--- src/rtl/imem_boot_loader.sv ---
// imem_boot_loader
// Writes a length-prefixed, little-endian byte-stream program image into
// instruction memory through the mwa_i/mwd_i/mwr_i write port. The processor
// stays in reset (cpu_reset=1) until the whole image has been written.
//
// Optional feature macro: BOOT_CHECKSUM_EN
//   When defined, a trailing 32-bit XOR checksum word follows the data.
//   This word is also sent when N == 0. A CHK state compares the word against
//   the XOR of all data words. A match goes to DONE; a mismatch goes to ERR.
//
// Handshake: a byte transfers on a rising edge where in_valid && in_ready.
// in_ready is a register. It is 1 in every collecting state, and the loader
// never applies back-pressure mid-image. The producer may hold in_valid
// across cycles freely. in_data is sampled only when the transfer happens.
module imem_boot_loader #(
    parameter logic [31:0] BASE_ADDR = 32'h0000_0000,
    parameter logic [31:0] ADDR_STEP = 32'd4,
    parameter int unsigned MAX_WORDS = 256
) (
    input  logic        clock,
    input  logic        reset,
    input  logic [7:0]  in_data,
    input  logic        in_valid,
    output logic        in_ready,
    input  logic        boot_start,
    output logic [31:0] mwa_i,
    output logic [31:0] mwd_i,
    output logic        mwr_i,
    output logic        cpu_reset,
    output logic        done,
    output logic        error,
    output logic [2:0]  o_dbg_state
);

    // Word index / length width: large enough to hold MAX_WORDS itself.
    localparam int unsigned KW = $clog2(MAX_WORDS + 1);

    typedef enum logic [2:0] {
        ST_LEN  = 3'd0,
        ST_DATA = 3'd1,
`ifdef BOOT_CHECKSUM_EN
        ST_CHK  = 3'd2,
`endif
        ST_DONE = 3'd3,
        ST_ERR  = 3'd4
    } state_t;

    state_t       r_state;
    state_t       w_state_nxt;

    logic [1:0]   r_byte_cnt;
    logic [23:0]  r_buf;
    logic [KW-1:0] r_len;
    logic [KW-1:0] r_k;
    logic [31:0]  r_addr;
    logic         r_fin;
    logic         r_in_ready;
    logic [31:0]  r_mwa;
    logic [31:0]  r_mwd;
    logic         r_mwr;
    logic         r_cpu_reset;
    logic         r_done;
    logic         r_error;
`ifdef BOOT_CHECKSUM_EN
    logic [31:0]  r_chk;
`endif

    logic         w_accept;
    logic         w_word_end;
    logic [31:0]  w_word;
    logic         w_len_zero;
    logic         w_len_big;
    logic         w_last_word;
    logic         w_wr;
    logic         w_fin_set;
    logic         w_restart;
    logic         w_in_ready_nxt;

    assign w_accept    = in_valid && r_in_ready;
    assign w_word_end  = w_accept && (r_byte_cnt == 2'd3);
    // Byte 3 arrives live; bytes 0..2 are already buffered.
    assign w_word      = {in_data, r_buf};
    assign w_len_zero  = (w_word == 32'd0);
    assign w_len_big   = (w_word > 32'(MAX_WORDS));
    assign w_last_word = (r_k == (r_len - KW'(1)));

    // State register.
    always_ff @(posedge clock or negedge reset) begin
        if (!reset) begin
            r_state <= ST_LEN;
        end else begin
            r_state <= w_state_nxt;
        end
    end

    // Next-state logic, write strobe request and restart detection.
    // Without a checksum, the last data word raises r_fin for one cycle while
    // its write is on the port. DONE follows one edge later, so done rises
    // one cycle after the final mwr_i pulse.
    always_comb begin
        w_state_nxt = r_state;
        w_wr        = 1'b0;
        w_fin_set   = 1'b0;
        w_restart   = 1'b0;
        case (r_state)
            ST_LEN: begin
                if (w_word_end) begin
                    if (w_len_zero) begin
`ifdef BOOT_CHECKSUM_EN
                        w_state_nxt = ST_CHK;
`else
                        w_state_nxt = ST_DONE;
`endif
                    end else if (w_len_big) begin
                        w_state_nxt = ST_ERR;
                    end else begin
                        w_state_nxt = ST_DATA;
                    end
                end
            end
            ST_DATA: begin
                if (r_fin) begin
                    w_state_nxt = ST_DONE;
                end else if (w_word_end) begin
                    w_wr = 1'b1;
                    if (w_last_word) begin
`ifdef BOOT_CHECKSUM_EN
                        w_state_nxt = ST_CHK;
`else
                        w_fin_set   = 1'b1;
`endif
                    end
                end
            end
`ifdef BOOT_CHECKSUM_EN
            ST_CHK: begin
                if (w_word_end) begin
                    w_state_nxt = (w_word == r_chk) ? ST_DONE : ST_ERR;
                end
            end
`endif
            ST_DONE, ST_ERR: begin
                if (boot_start) begin
                    w_restart   = 1'b1;
                    w_state_nxt = ST_LEN;
                end
            end
            default: begin
                w_state_nxt = ST_LEN;
            end
        endcase
    end

    // in_ready is open in every collecting state. It closes as soon as the
    // final data byte has been taken.
    always_comb begin
        w_in_ready_nxt = 1'b0;
        if ((w_state_nxt == ST_LEN) || (w_state_nxt == ST_DATA)) begin
            w_in_ready_nxt = !w_fin_set;
        end
`ifdef BOOT_CHECKSUM_EN
        if (w_state_nxt == ST_CHK) begin
            w_in_ready_nxt = 1'b1;
        end
`endif
    end

    // Registered status outputs, aligned with the state they describe.
    always_ff @(posedge clock or negedge reset) begin
        if (!reset) begin
            r_in_ready  <= 1'b0;
            r_cpu_reset <= 1'b1;
            r_done      <= 1'b0;
            r_error     <= 1'b0;
        end else begin
            r_in_ready  <= w_in_ready_nxt;
            r_cpu_reset <= (w_state_nxt != ST_DONE);
            r_done      <= (w_state_nxt == ST_DONE);
            r_error     <= (w_state_nxt == ST_ERR);
        end
    end

    // Byte counter and little-endian byte assembly buffer.
    always_ff @(posedge clock or negedge reset) begin
        if (!reset) begin
            r_byte_cnt <= 2'd0;
            r_buf      <= 24'd0;
        end else if (w_restart) begin
            r_byte_cnt <= 2'd0;
        end else if (w_accept) begin
            r_byte_cnt <= r_byte_cnt + 2'd1;
            case (r_byte_cnt)
                2'd0:    r_buf[7:0]   <= in_data;
                2'd1:    r_buf[15:8]  <= in_data;
                2'd2:    r_buf[23:16] <= in_data;
                default: r_buf        <= r_buf;
            endcase
        end
    end

    // Image length, word index and running write address.
    always_ff @(posedge clock or negedge reset) begin
        if (!reset) begin
            r_len  <= '0;
            r_k    <= '0;
            r_addr <= BASE_ADDR;
            r_fin  <= 1'b0;
        end else begin
            r_fin <= w_fin_set;
            if (w_restart) begin
                r_k    <= '0;
                r_addr <= BASE_ADDR;
            end else if ((r_state == ST_LEN) && w_word_end) begin
                r_len  <= w_word[KW-1:0];
                r_k    <= '0;
                r_addr <= BASE_ADDR;
            end else if (w_wr) begin
                r_k    <= r_k + KW'(1);
                r_addr <= r_addr + ADDR_STEP;
            end
        end
    end

    // Memory write port: address/data hold until the next write, and the
    // strobe lasts one cycle.
    always_ff @(posedge clock or negedge reset) begin
        if (!reset) begin
            r_mwa <= BASE_ADDR;
            r_mwd <= 32'd0;
            r_mwr <= 1'b0;
        end else begin
            r_mwr <= w_wr;
            if (w_wr) begin
                r_mwa <= r_addr;
                r_mwd <= w_word;
            end
        end
    end

`ifdef BOOT_CHECKSUM_EN
    // Running XOR of the data words, seeded with 0 for each image.
    always_ff @(posedge clock or negedge reset) begin
        if (!reset) begin
            r_chk <= 32'd0;
        end else if ((r_state == ST_LEN) && w_word_end) begin
            r_chk <= 32'd0;
        end else if (w_wr) begin
            r_chk <= r_chk ^ w_word;
        end
    end
`endif

    assign in_ready    = r_in_ready;
    assign mwa_i       = r_mwa;
    assign mwd_i       = r_mwd;
    assign mwr_i       = r_mwr;
    assign cpu_reset   = r_cpu_reset;
    assign done        = r_done;
    assign error       = r_error;
    assign o_dbg_state = r_state;

endmodule

--- config.mk ---
export PLATFORM = asap7
export DESIGN_NAME = imem_boot_loader
export DESIGN_NICKNAME = d
export VERILOG_FILES = /design/src/rtl/imem_boot_loader.sv
export SDC_FILE = /design/constraint.sdc
export NUM_CORES = 1
export LEC_CHECK = 0
export ABC_CLOCK_PERIOD_IN_PS = 217
export BUFFER_PORTS_ARGS = -buffer_cell BUFx4_ASAP7_75t_R
export CAP_MARGIN = 20
export CORE_ASPECT_RATIO = 1.5
export CORE_MARGIN = 3
export CORE_UTILIZATION = 45
export CORNER = BC
export DETAILED_ROUTE_END_ITERATION = 16
export PLACE_DENSITY = 0.69
export SLEW_MARGIN = 20
export SYNTH_ARGS = -nofsm -noshare
export SYNTH_HDL_FRONTEND = slang
export SYNTH_SLANG_ARGS = --single-unit
--- constraint.sdc ---
# times in ps, capacitances in fF
create_clock -name clock -period 217 [get_ports clock]
set_input_delay 43.4 -clock clock [delete_from_list [all_inputs] [get_ports clock]]
set_output_delay 43.4 -clock clock [all_outputs]
set_load 2 [all_outputs]
Word level (Yosys, flattened, before mapping)

Index checks and enable logic that the tools add are counted.

Bits in registers: 149
Input port bits: 12
Output and inout port bits: 72
Word-level logic and storage cells: 73

$add $sub $neg: 4
$lt $le $gt $ge: 1
Eq/ne operators: 11
Muxes and demuxes: 24
Bitwise logic cells: 1
Reduce and logical (&&, ||, !) cells: 16

Operator list:

| kind                    | count |
|---|---|
| $mux W32                | 3 |
| $add A32 B3 Y32 const B | 1 |
| $gt A32 B9 Y1 const B   | 1 |
| $logic_not A32 Y1       | 1 |
| $mux W9                 | 3 |
| $mux W3                 | 5 |
| $mux W1                 | 10 |
| $add A9 B1 Y9 const B   | 1 |
| $eq A9 B9 Y1            | 1 |
| $pmux W3 S3             | 1 |
| $reduce_and A3 Y1       | 3 |
| $sub A9 B1 Y9 const B   | 1 |
| $eq A3 B1 Y1 const B    | 2 |
| $eq A3 B2 Y1 const B    | 2 |
| $eq A3 B3 Y1 const B    | 2 |
| $logic_not A3 Y1        | 2 |
| $eq A2 B2 Y1 const B    | 2 |
| $mux W2                 | 2 |
| $logic_and A1 B1 Y1     | 3 |
| $ne A3 B2 Y1 const B    | 1 |
| $reduce_bool A3 Y1      | 1 |
| $add A2 B1 Y2 const B   | 1 |
| $eq A2 B1 Y1 const B    | 1 |
| $logic_not A2 Y1        | 1 |
| 6 further kinds         | 6 |

Depth between registers and ports, before layout

Gate-level depths: netlist of the first run.

Word-level depth: 8
Depth in mapped cells: 9
Gate-level depth less buffers: 6

Worst setup path after synthesis of the first run

No wires, ideal clock.

Path type: register to register
Start point: register r_addr[3]
End point: register r_addr[15]
Setup time: 14.6 ps
Arrival time: 225.1 ps
Data required time: 202.4 ps
Setup slack: -22.7 ps
Cell stages (with the launch flop): 9
Path buffers: 2
Clock period less this slack: 239.7 ps
Cells stage by stage: DFFASRHQNx1 -> OR3x1 -> OR4x1 -> OR3x1 -> BUFx6f -> BUFx12f -> OR4x1 -> XOR2x2 -> AND2x2

Longest elaborated chain between the ends: 4

RTL lines:

| what                   | line | source |
|---|---|---|
| from (decl)            | 55   | `logic [31:0] r_addr;` |
| from (signal assigned) | 219  | `r_addr <= r_addr + ADDR_STEP;` |
| $add A32 B3 Y32        | 219  |  |
| $mux W32               | 217  | `end else if (w_wr) begin` |
| $mux W32               | 213  | `end else if ((r_state == ST_LEN) && w_word_end) begin` |
| $mux W32               | 210  | `if (w_restart) begin` |

No other way between the ends. The select of a mux whose other input is x is not followed.
A chain may end at the register's enable or synchronous reset.

Worst setup path after layout of the first run

Start point: register r_addr[4]
End point: register r_addr[17]

Same word-level chain as after synthesis.

==> results.sh, run 1 <==
export IMPL_core_rowCount=66
export IMPL_start_util=0.463
export IMPL_m2_usage=0.109
export IMPL_globalRoute_totalOverflow=0
export IMPL_die_height_um=24.3
export IMPL_hold_path_class="in2async"
export IMPL_min_period_ps=223
export IMPL_route_antenna_remaining_nets=0
export IMPL_post_route_cells_drive_above_1_share=0.366
export IMPL_antenna_cells_inserted=0
export IMPL_dieWidth_um=18.2
export IMPL_maximum_number_of_pins_on_one_net_before_global_route_repair=37
export IMPL_leakage_uw=0.0759
export IMPL_worst_setup_path_end_kind="flop"
export IMPL_critical_path_cell_chain="OR3x1, OR4x1, OR3x1, BUFx6f, OR4x1, XOR2x2, AND2x2"
export IMPL_worst_path_max_fanout=8
export IMPL_dp_cells=1062
export IMPL_tritoncts_num_buffers=17
export IMPL_clkSlewWorstSetupHoldPaths_ps=11
export IMPL_first_pass_iters=4
export IMPL_initialDrtViolationCount=124
export IMPL_grt_use_total=0.0600
export IMPL_worst_slew_margin=0.741
export IMPL_slowest_stage_delay_cp_ps=43
export IMPL_port_buffer_count=81
export IMPL_clock_tree_htree_level_count=4
export IMPL_maxCapViolations=0
export IMPL_layoutNonFillerInstCount=1103
export IMPL_yosys_cell_types_count=36
export IMPL_dp_final_hpwl_um=1670
export IMPL_postSynthRegisterBits=143
export IMPL_setup_worst_path_class="reg2reg"
export IMPL_layout_setup_ws_ps=-5.51
export IMPL_worstPathRequired_ps=264
export IMPL_most_common_layout_cells="DFFASRHQNx1_ASAP7_75t_R (143), TIEHIx1_ASAP7_75t_R (143), INVx1_ASAP7_75t_R (85)"
export IMPL_clock_sinks=143
export IMPL_vias_per_cell=6.20
export IMPL_drt_wirelength_per_cell_um=1.95
export IMPL_max_clock_buf_depth=2
export IMPL_fill_cells=1170
export IMPL_grt_m4_usage=0.0346
export IMPL_synthCells=659
export IMPL_io_pins=84
export IMPL_grt_pass1_vias=6501
export IMPL_critPathSlowestCell="DFFASRHQNx1_ASAP7_75t_R"
export IMPL_worst_endpoint_arrival_ps=270
export IMPL_drc_errors=0
export IMPL_synthesized_area_um2=100
export IMPL_core_area_um2=217
export IMPL_failed_checks="negative setup slack"
export IMPL_place_congestion=0.551
export IMPL_synth_sequential_area_ratio=0.540
export IMPL_busiest_layer="M3"
export IMPL_finalSetupViolCount=9
export IMPL_skew_ps=3.95
export IMPL_finalHoldViolCount=0
export IMPL_avg_synthesized_cell_area_um2=0.152
export IMPL_yosys_warnings=1
export IMPL_outcome="finished with violations"
export IMPL_area_used_by_multi_input_combinational_logic_um2=39.4
export IMPL_ys_dominant_reg_cell="DFFASRHQNx1_ASAP7_75t_R"
export IMPL_clk_latency_ps=63
export IMPL_max_freq_ghz=4.49
export IMPL_design_die_area_um2=442
export IMPL_wire_length_of_the_first_global_routing_pass_um=3360
export IMPL_final_period_utilization=1.03
export IMPL_tritoncts_clock_tree="built"
export IMPL_detail_route_wirelength_um=2150
export IMPL_finalMaxSlewViolations=0
export IMPL_vias=6840
export IMPL_syn_to_final_growth_pct=29.7
export IMPL_rsz0062_at_grt="true"
export IMPL_ys_async_sr_fraction=1.00
export IMPL_final_seq_area_um2=54.2
export IMPL_critPathLaunchType="flop"
export IMPL_post_layout_nets=970
export IMPL_pwr_density_cell_mw_per_mm2=21600
export IMPL_final_util=0.601
export IMPL_grtUsagem3=0.133
export IMPL_ctsRootBufferMaster="BUFx4_ASAP7_75t_R"
export IMPL_slew_worst_pin_ps=83.0
export IMPL_worst_ir_drop_vdd_mv=6.59
-- critical path, delay by kind of cell, from the launching register on --
| kind | cells | cell delay [ps] |
|---|---|---|
| xor+xnor | 1 | 27 |
| flops | 1 | 43 |
| simple gates | 5 | 120 |
| buf+inv | 1 | 17 |
-- registers in the layout (all words and copies together), names as in the netlist --
name and count:
mwd_i 32, mwa_i 30, r_addr 30, r_buf 24, r_k 9, r_len 9, r_byte_cnt 2, cpu_reset 1
done 1, error 1, in_ready 1, mwr_i 1, o_dbg_state 1, r_fin 1
-- routing by layer --
metal | routed length [µm] | vias up | share of wire
M2 | 687 | 3864 | 0.32
M3 | 1160 | 313 | 0.54
M7 | 0 | - | 0
M1 | - | 2609 | -
M5 | 49 | 0 | 0.023
M4 | 259 | 54 | 0.12
M6 | 0 | 0 | 0
-- synth_stat cells (4+ instances only) --
library cell / number / area share
OAI21x1_ASAP7_75t_R: 8 / 0.0093
OR4x1_ASAP7_75t_R: 17 / 0.017
NAND2x1_ASAP7_75t_R: 83 / 0.072
AOI21x1_ASAP7_75t_R: 10 / 0.012
OA21x2_ASAP7_75t_R: 71 / 0.072
XOR2x2_ASAP7_75t_R: 23 / 0.037
INVx1_ASAP7_75t_R: 86 / 0.037
OR5x1_ASAP7_75t_R: 8 / 0.0093
AND3x1_ASAP7_75t_R: 39 / 0.034
OR2x2_ASAP7_75t_R: 8 / 0.0070
AO21x1_ASAP7_75t_R: 21 / 0.018
OR3x1_ASAP7_75t_R: 27 / 0.024
DFFASRHQNx1_ASAP7_75t_R: 143 / 0.54
AND5x1_ASAP7_75t_R: 4 / 0.0047
BUFx2_ASAP7_75t_R: 31 / 0.023
AND2x2_ASAP7_75t_R: 28 / 0.024
NOR2x1_ASAP7_75t_R: 11 / 0.0096
AND4x1_ASAP7_75t_R: 14 / 0.014
XNOR2x2_ASAP7_75t_R: 6 / 0.0096
-- final timing paths --
| check | from | end | slack [ps] | cells after the start |
|---|---|---|---|---|
| min in group clock | in_data[2] | r_buf[18] | 4 | 2 |
| worst max-delay path | r_addr[4] | r_addr[17] | -6 | 7 |
| max in group asynchronous | reset | mwd_i[31] | 147 | 3 |
| worst min register to register | r_len[8] | r_len[8] | 42 | 1 |
| worst max register to register | r_addr[4] | r_addr[17] | -6 | 7 |
| worst min-delay path | reset | mwr_i | 3 | 2 |
-- what timing repair did --
item	CTS	global route
pin swaps	16	4
setup buffers	3	1
cloned	1	0
endpoints found under the hold margin	33	0
gates resized for setup	5	1
hold buffers	4	0
endpoints found under the setup margin	9	22
-- cell type report --
class | instances | area share
Tie cell | 145 | 0.0487
Tap cell | 132 | 0.0296
Clock inverter | 10 | 0.00852
Clock buffer | 22 | 0.0324
Timing Repair Buffer | 172 | 0.131
Sequential cell | 143 | 0.417
Multi-Input combinational cell | 391 | 0.303
Inverter | 88 | 0.0299
-- stage by stage --
stage               hold WS (ps)  setup WS (ps)  total power (µW)  instance area, µm²  TNS, ps
finish                      3.47          -5.51              2810                 130    -32.4
global route               0.560          -11.0              2890                 130     -108
CTS                        0.112          -6.63              2810                 130    -42.5
detailed placement          42.3          -11.6              1830                 124    -67.5
global placement            41.9          -11.4              1820                 124    -62.0
floorplan                   17.6          -16.8              1600                 107     -161
-- power breakdown --
part	leakage [µW]	switching, µW	internal (µW)	total (µW)
combinational	0.0561	373	408	781
clock	0.00466	424	568	992
sequential	0.0151	159	873	1030
total	0.0759	956	1850	2810
-- kinds of logic (layout without fill, tap and decap cells) --
group / after synthesis / after routing / share of synthesized area
compound gates: 116 / 116 / 0.120
xor+xnor: 29 / 29 / 0.0464
buf+inv: 123 / 292 / 0.0676
flops: 143 / 143 / 0.540
other cells: 2 / 145 / 0.000872
simple gates: 246 / 246 / 0.225
Power figures use the tool's default switching activity.
==> run 2: changes to the inputs <==
--- a/config.mk
+++ b/config.mk
@@ -5,15 +5,15 @@
 export SDC_FILE = /design/constraint.sdc
 export NUM_CORES = 1
 export LEC_CHECK = 0
-export ABC_CLOCK_PERIOD_IN_PS = 217
+export ABC_CLOCK_PERIOD_IN_PS = 190
 export BUFFER_PORTS_ARGS = -buffer_cell BUFx4_ASAP7_75t_R
-export CAP_MARGIN = 20
+export CAP_MARGIN = 5
 export CORE_ASPECT_RATIO = 1.5
 export CORE_MARGIN = 3
 export CORE_UTILIZATION = 45
 export CORNER = BC
 export DETAILED_ROUTE_END_ITERATION = 16
-export PLACE_DENSITY = 0.69
+export PLACE_DENSITY = 0.64
 export SLEW_MARGIN = 20
 export SYNTH_ARGS = -nofsm -noshare
 export SYNTH_HDL_FRONTEND = slang
==> constraint.sdc (replaced) <==
# times in ps, capacitances in fF
create_clock -name clock -period 190 [get_ports clock]
set_input_delay 38 -clock clock [delete_from_list [all_inputs] [get_ports clock]]
set_output_delay 38 -clock clock [all_outputs]
set_load 2 [all_outputs]
==> run 2 against run 1 <==
  * The run still ends with negative setup slack unresolved
  * Combinational power up 73%
  * Critical path depth unchanged
  * Sequential power up 11%
  * Clock power up 16%
  * Wire length up 14%
  * Flip-flop and latch count unchanged
  * Core utilization up 6.8 points
  * First-iteration DRC count up 22%
==> results.sh, run 2 (synthesized netlist as in run 1, its figures left out) <==
export IMPL_finalHoldWorstSlack_ps=8.45
export IMPL_largest_reg_flops=32
export IMPL_grt_use_total=0.0686
export IMPL_clock_sinks=143
export IMPL_tritoncts_clock_tree="built"
export IMPL_worst_path_max_fanout=8
export IMPL_worst_setup_path_end_kind="flop"
export IMPL_core_rowCount=66
export IMPL_outcome="finished with violations"
export IMPL_post_route_cells_drive_above_1_share=0.459
export IMPL_io_pins=84
export IMPL_placed_inst_area_um2=128
export IMPL_failed_checks="negative setup slack"
export IMPL_die_height_um=24.3
export IMPL_wire_length_of_the_first_global_routing_pass_um=3850
export IMPL_maximum_number_of_pins_on_one_net_before_global_route_repair=35
export IMPL_vias=7323
export IMPL_skew_ps=4.15
export IMPL_place_congestion=0.563
export IMPL_rsz0062_at_grt="true"
export IMPL_design_die_area_um2=442
export IMPL_slowest_stage_delay_cp_ps=43
export IMPL_finish_instance_area_um2=145
export IMPL_core_area_um2=217
export IMPL_clock_tree_htree_level_count=4
export IMPL_most_common_layout_cells="DFFASRHQNx1_ASAP7_75t_R (143), TIEHIx1_ASAP7_75t_R (143), BUFx3_ASAP7_75t_R (116)"
export IMPL_setup_worst_path_class="reg2reg"
export IMPL_ctsRootBufferMaster="BUFx4_ASAP7_75t_R"
export IMPL_finalMaxSlewViolations=0
export IMPL_start_util=0.463
export IMPL_dieWidth_um=18.2
export IMPL_tritoncts_num_buffers=17
export IMPL_post_layout_nets=1057
export IMPL_worst_ir_drop_vdd_mv=7.31
export IMPL_finalSetupViolCount=136
export IMPL_vias_per_cell=6.15
export IMPL_pwr_density_cell_mw_per_mm2=25100
export IMPL_fill_cells=1073
export IMPL_antenna_cells_inserted=0
export IMPL_finalHoldViolCount=0
export IMPL_drc_errors=0
export IMPL_final_period_utilization=1.18
export IMPL_maxCapViolations=0
export IMPL_worst_endpoint_arrival_ps=272
export IMPL_critPathSlowestCell="DFFASRHQNx1_ASAP7_75t_R"
export IMPL_dp_final_hpwl_um=1810
export IMPL_layout_setup_ws_ps=-34.2
export IMPL_max_clock_buf_depth=2
export IMPL_initialDrtViolationCount=151
export IMPL_worst_slew_margin=0.779
export IMPL_syn_to_final_growth_pct=44.5
export IMPL_final_seq_area_um2=54.2
export IMPL_globalRoute_totalOverflow=0
export IMPL_worstPathRequired_ps=238
export IMPL_slew_worst_pin_ps=70.7
export IMPL_detail_route_wirelength_um=2450
export IMPL_drt_wirelength_per_cell_um=2.06
export IMPL_area_used_by_multi_input_combinational_logic_um2=42.1
export IMPL_grt_pass1_vias=7326
export IMPL_final_util=0.669
export IMPL_min_period_ps=224
export IMPL_leakage_uw=0.0969
export IMPL_hold_path_class="in2async"
export IMPL_critPathLaunchType="flop"
export IMPL_clk_latency_ps=63
export IMPL_port_buffer_count=81
export IMPL_critical_path_cell_chain="OR3x1, OR4x1, OR3x1, BUFx6f, OR4x1, XOR2x2, AND2x2"
export IMPL_max_freq_ghz=4.46
export IMPL_clkSlewWorstSetupHoldPaths_ps=12
export IMPL_pre_cts_slack_ps=-34.9
export IMPL_first_pass_iters=4
export IMPL_route_antenna_remaining_nets=0
[run 2: cell count changes in the layout (fill, tap and decap cells not counted), sizes merged]
cell,change
BUF,+87
CKINVDC,-1
INV,+1
[run 2: metrics by stage]
step / TNS [ps] / total power (µW) / std cells
6_report: -1821 / 3630 / 1190
5_1_grt: -2368 / 3740 / 1190
4_1_cts: -1430 / 3540 / 1183
3_5_place_dp: -2241 / 2240 / 1105
3_3_place_gp: -1925 / 2220 / 1105
2_1_floorplan: -1589 / 1880 / 802
[run 2: path summary, 6_finish.rpt]
path	from	to	slack [ps]	cells after the start
worst min register to register	r_len[8]	r_len[8]	42	1
worst min-delay path	reset	r_k[4]	8	3
worst max-delay path	r_addr[3]	r_addr[17]	-34	7
worst max register to register	r_addr[3]	r_addr[17]	-34	7
min in group clock	in_data[6]	r_buf[22]	9	3
max in group asynchronous	reset	r_buf[21]	117	4
[run 2: metal layers]
layer / vias to the layer above / GRT usage / routed length [µm] / share of wire
M6: 0 / 0 / 0 / 0
M2: 4097 / 0.125 / 764 / 0.31
M1: 2783 / - / - / -
M7: - / 0 / 0 / 0
M3: 380 / 0.159 / 1370 / 0.56
M5: 0 / 0.0135 / 43 / 0.018
M4: 63 / 0.0327 / 273 / 0.11
[run 2: cell type report]
type                       count  area share
tap                          132      0.0266
clock buffer                  22      0.0301
inverter                      88      0.0277
sequential                   143       0.374
tie                          145      0.0438
multi-input combinational    391       0.290
timing repair buffer         259       0.202
clock inverter                10     0.00614
[run 2: power breakdown]
part | switching [µW] | internal (µW) | leakage [µW] | total [µW]
clock | 480 | 670 | 0.00479 | 1150
combinational | 607 | 740 | 0.0771 | 1350
sequential | 138 | 997 | 0.0151 | 1140
total | 1230 | 2410 | 0.0969 | 3630
[run 2: repair_timing]
item | CTS | global route
hold buffers | 4 | 0
cloned | 12 | 3
setup buffers | 31 | 8
endpoints found under the hold margin | 32 | 0
pin swaps | 53 | 33
setup endpoints to repair | 137 | 146
gates resized for setup | 88 | 66
[run 2: worst max-delay path: cells and delay by family (launching register included)]
kind,cells,cell delay [ps]
and+or+nand+nor,5,120
xor gates and xnor gates,1,27
buffers and inverters,1,18
DFF,1,43
==> run 3: changes to the inputs <==
--- a/config.mk
+++ b/config.mk
@@ -5,7 +5,7 @@
 export SDC_FILE = /design/constraint.sdc
 export NUM_CORES = 1
 export LEC_CHECK = 0
-export ABC_CLOCK_PERIOD_IN_PS = 190
+export ABC_CLOCK_PERIOD_IN_PS = 196
 export BUFFER_PORTS_ARGS = -buffer_cell BUFx4_ASAP7_75t_R
 export CAP_MARGIN = 5
 export CORE_ASPECT_RATIO = 1.5
==> constraint.sdc (replaced) <==
# times in ps, capacitances in fF
create_clock -name clock -period 196 [get_ports clock]
set_input_delay 39.2 -clock clock [delete_from_list [all_inputs] [get_ports clock]]
set_output_delay 39.2 -clock clock [all_outputs]
set_load 2 [all_outputs]
==> run 3 against run 2 <==
  * The flow still finishes with violations (negative setup slack)
  * First-iteration DRC count rose by 11%
  * Highest routed layer is now M6
  * Design area down 0.95%
  * Clock power decreased by 7%
  * Sequential power is essentially flat
==> results.sh, run 3 (synthesized netlist as in run 1, its figures left out) <==
export IMPL_outcome="finished with violations"
export IMPL_failed_checks="negative setup slack"
export IMPL_final_period_utilization=1.16
export IMPL_slew_worst_pin_ps=75.5
export IMPL_wire_length_of_the_first_global_routing_pass_um=3680
export IMPL_min_period_ps=228
export IMPL_vias_per_cell=6.26
export IMPL_maximum_number_of_pins_on_one_net_before_global_route_repair=31
export IMPL_setup_reg_to_reg_worst_slack_ps=-32
export IMPL_post_route_cells_drive_above_1_share=0.456
export IMPL_leakage_uw=0.0951
export IMPL_worst_ir_drop_vdd_mv=9.18
export IMPL_core_rowCount=66
export IMPL_worst_endpoint_arrival_ps=274
export IMPL_clock_sinks=143
export IMPL_detail_route_wirelength_um=2390
export IMPL_core_area_um2=217
export IMPL_skew_ps=5.07
export IMPL_setup_worst_path_class="reg2reg"
export IMPL_initialDrtViolationCount=168
export IMPL_busiest_layer="M3"
export IMPL_maxCapViolations=0
export IMPL_grt_m4_usage=0.0327
export IMPL_worst_path_buf_inv=1
export IMPL_dp_final_hpwl_um=1800
export IMPL_max_freq_ghz=4.39
export IMPL_dp_cells=1104
export IMPL_critPathSlowestCell="DFFASRHQNx1_ASAP7_75t_R"
export IMPL_grt_pass1_vias=7118
export IMPL_worst_setup_path_end_kind="flop"
export IMPL_finalHoldWorstSlack_ps=5.41
export IMPL_critPathTopFamily="simple AND/OR/NAND/NOR gates"
export IMPL_m2_usage=0.120
export IMPL_drt_wirelength_per_cell_um=2.03
export IMPL_grtUsagem3=0.150
export IMPL_tritoncts_clock_tree="built"
export IMPL_clock_tree_htree_level_count=4
export IMPL_design_die_area_um2=442
export IMPL_rsz0062_at_grt="true"
export IMPL_finalSetupViolCount=119
export IMPL_post_layout_total_power_uw=3420
export IMPL_ctsRootBufferMaster="BUFx4_ASAP7_75t_R"
export IMPL_tritoncts_num_buffers=17
export IMPL_clkSlewWorstSetupHoldPaths_ps=11
export IMPL_start_util=0.463
export IMPL_critPathLaunchType="flop"
export IMPL_worst_path_max_fanout=10
export IMPL_layoutNonFillerInstCount=1176
export IMPL_finalMaxSlewViolations=0
export IMPL_globalRoute_totalOverflow=0
export IMPL_pwr_density_cell_mw_per_mm2=23800
export IMPL_fill_cells=1142
export IMPL_critical_path_cell_chain="OR3x1, OR4x1, OR3x1, BUFx3, OR4x1, XOR2x2, AND2x2"
export IMPL_dieWidth_um=18.2
export IMPL_worstPathRequired_ps=242
export IMPL_most_common_layout_cells="DFFASRHQNx1_ASAP7_75t_R (143), TIEHIx1_ASAP7_75t_R (143), BUFx3_ASAP7_75t_R (116)"
export IMPL_slowest_stage_delay_cp_ps=43
export IMPL_vias=7356
export IMPL_syn_to_final_growth_pct=43.1
export IMPL_drc_errors=0
export IMPL_die_height_um=24.3
export IMPL_post_layout_nets=1044
export IMPL_clk_latency_ps=64
export IMPL_route_antenna_remaining_nets=0
export IMPL_hold_path_class="in2async"
export IMPL_layout_setup_ws_ps=-31.6
export IMPL_io_pins=84
export IMPL_worst_slew_margin=0.764
export IMPL_max_clock_buf_depth=2
export IMPL_grt_use_total=0.0657
export IMPL_place_congestion=0.574
export IMPL_pre_cts_slack_ps=-31.2
export IMPL_first_pass_iters=4
export IMPL_port_buffer_count=81
export IMPL_antenna_cells_inserted=0
export IMPL_finalHoldViolCount=0
export IMPL_final_setup_tns_ps=-1588
export IMPL_largest_reg_flops=32
==> run 3: changes by cell type in the layout (fill, tap and decap cells not counted), sizes merged <==
cell  delta
BUF     -12
INV      -2
==> run 3: area by class of cell <==
cell class                      instances  area, µm²  area share
Tap cell                              132       3.85      0.0268
Sequential cell                       143       54.2       0.378
Timing Repair Buffer                  246       27.7       0.193
Clock inverter                          8      0.642     0.00447
Tie cell                              145       6.34      0.0442
Multi-Input combinational cell        391       42.4       0.295
Clock buffer                           23       4.33      0.0302
Inverter                               88       4.08      0.0284
==> run 3: worst paths after layout <==
kind / startpoint / endpoint / cells after the start
worst min-delay path: reset / cpu_reset / 3
worst min register to register: r_len[8] / r_len[8] / 1
min in group clock: in_data[4] / r_buf[12] / 3
max in group asynchronous: reset / r_k[5] / 4
worst max register to register: r_addr[4] / r_addr[11] / 7
worst max-delay path: r_addr[4] / r_addr[11] / 7
==> run 3: worst min-delay path: stages <==
cell               delay (ps)
BUFx2_ASAP7_75t_R          10
BUFx2_ASAP7_75t_R          11
BUFx4_ASAP7_75t_R          22
==> run 3: repair_timing <==
item                       4_1_cts  5_1_grt
hold buffers                     4        0
cloned                           8        2
setup endpoints to repair       98      127
hold endpoints to repair        28        0
setup buffers                   20       12
pin swaps                       29       26
gates resized for setup         69       59
==> run 3: routing by layer <==
metal | routed length, µm | up-vias
M1 | - | 2756
M2 | 754 | 4171
M3 | 1340 | 382
M4 | 243 | 45
M5 | 42 | 2
M6 | 3 | 0
M7 | 0 | -
==> run 3: stage by stage <==
step | utilization | cell area, µm²
final | 0.663 | 144
after global placement | 0.592 | 128
after detailed placement | 0.592 | 128
after global routing | 0.663 | 144
after CTS | 0.645 | 140
after floorplan | - | 107
==> run 3: report_power, final <==
| part | leakage [µW] | internal (µW) | switching (µW) |
|---|---|---|---|
| Sequential | 0.0151 | 967 | 157 |
| Combinational | 0.0755 | 663 | 563 |
| Clock | 0.00451 | 631 | 438 |
| Total | 0.0951 | 2260 | 1160 |
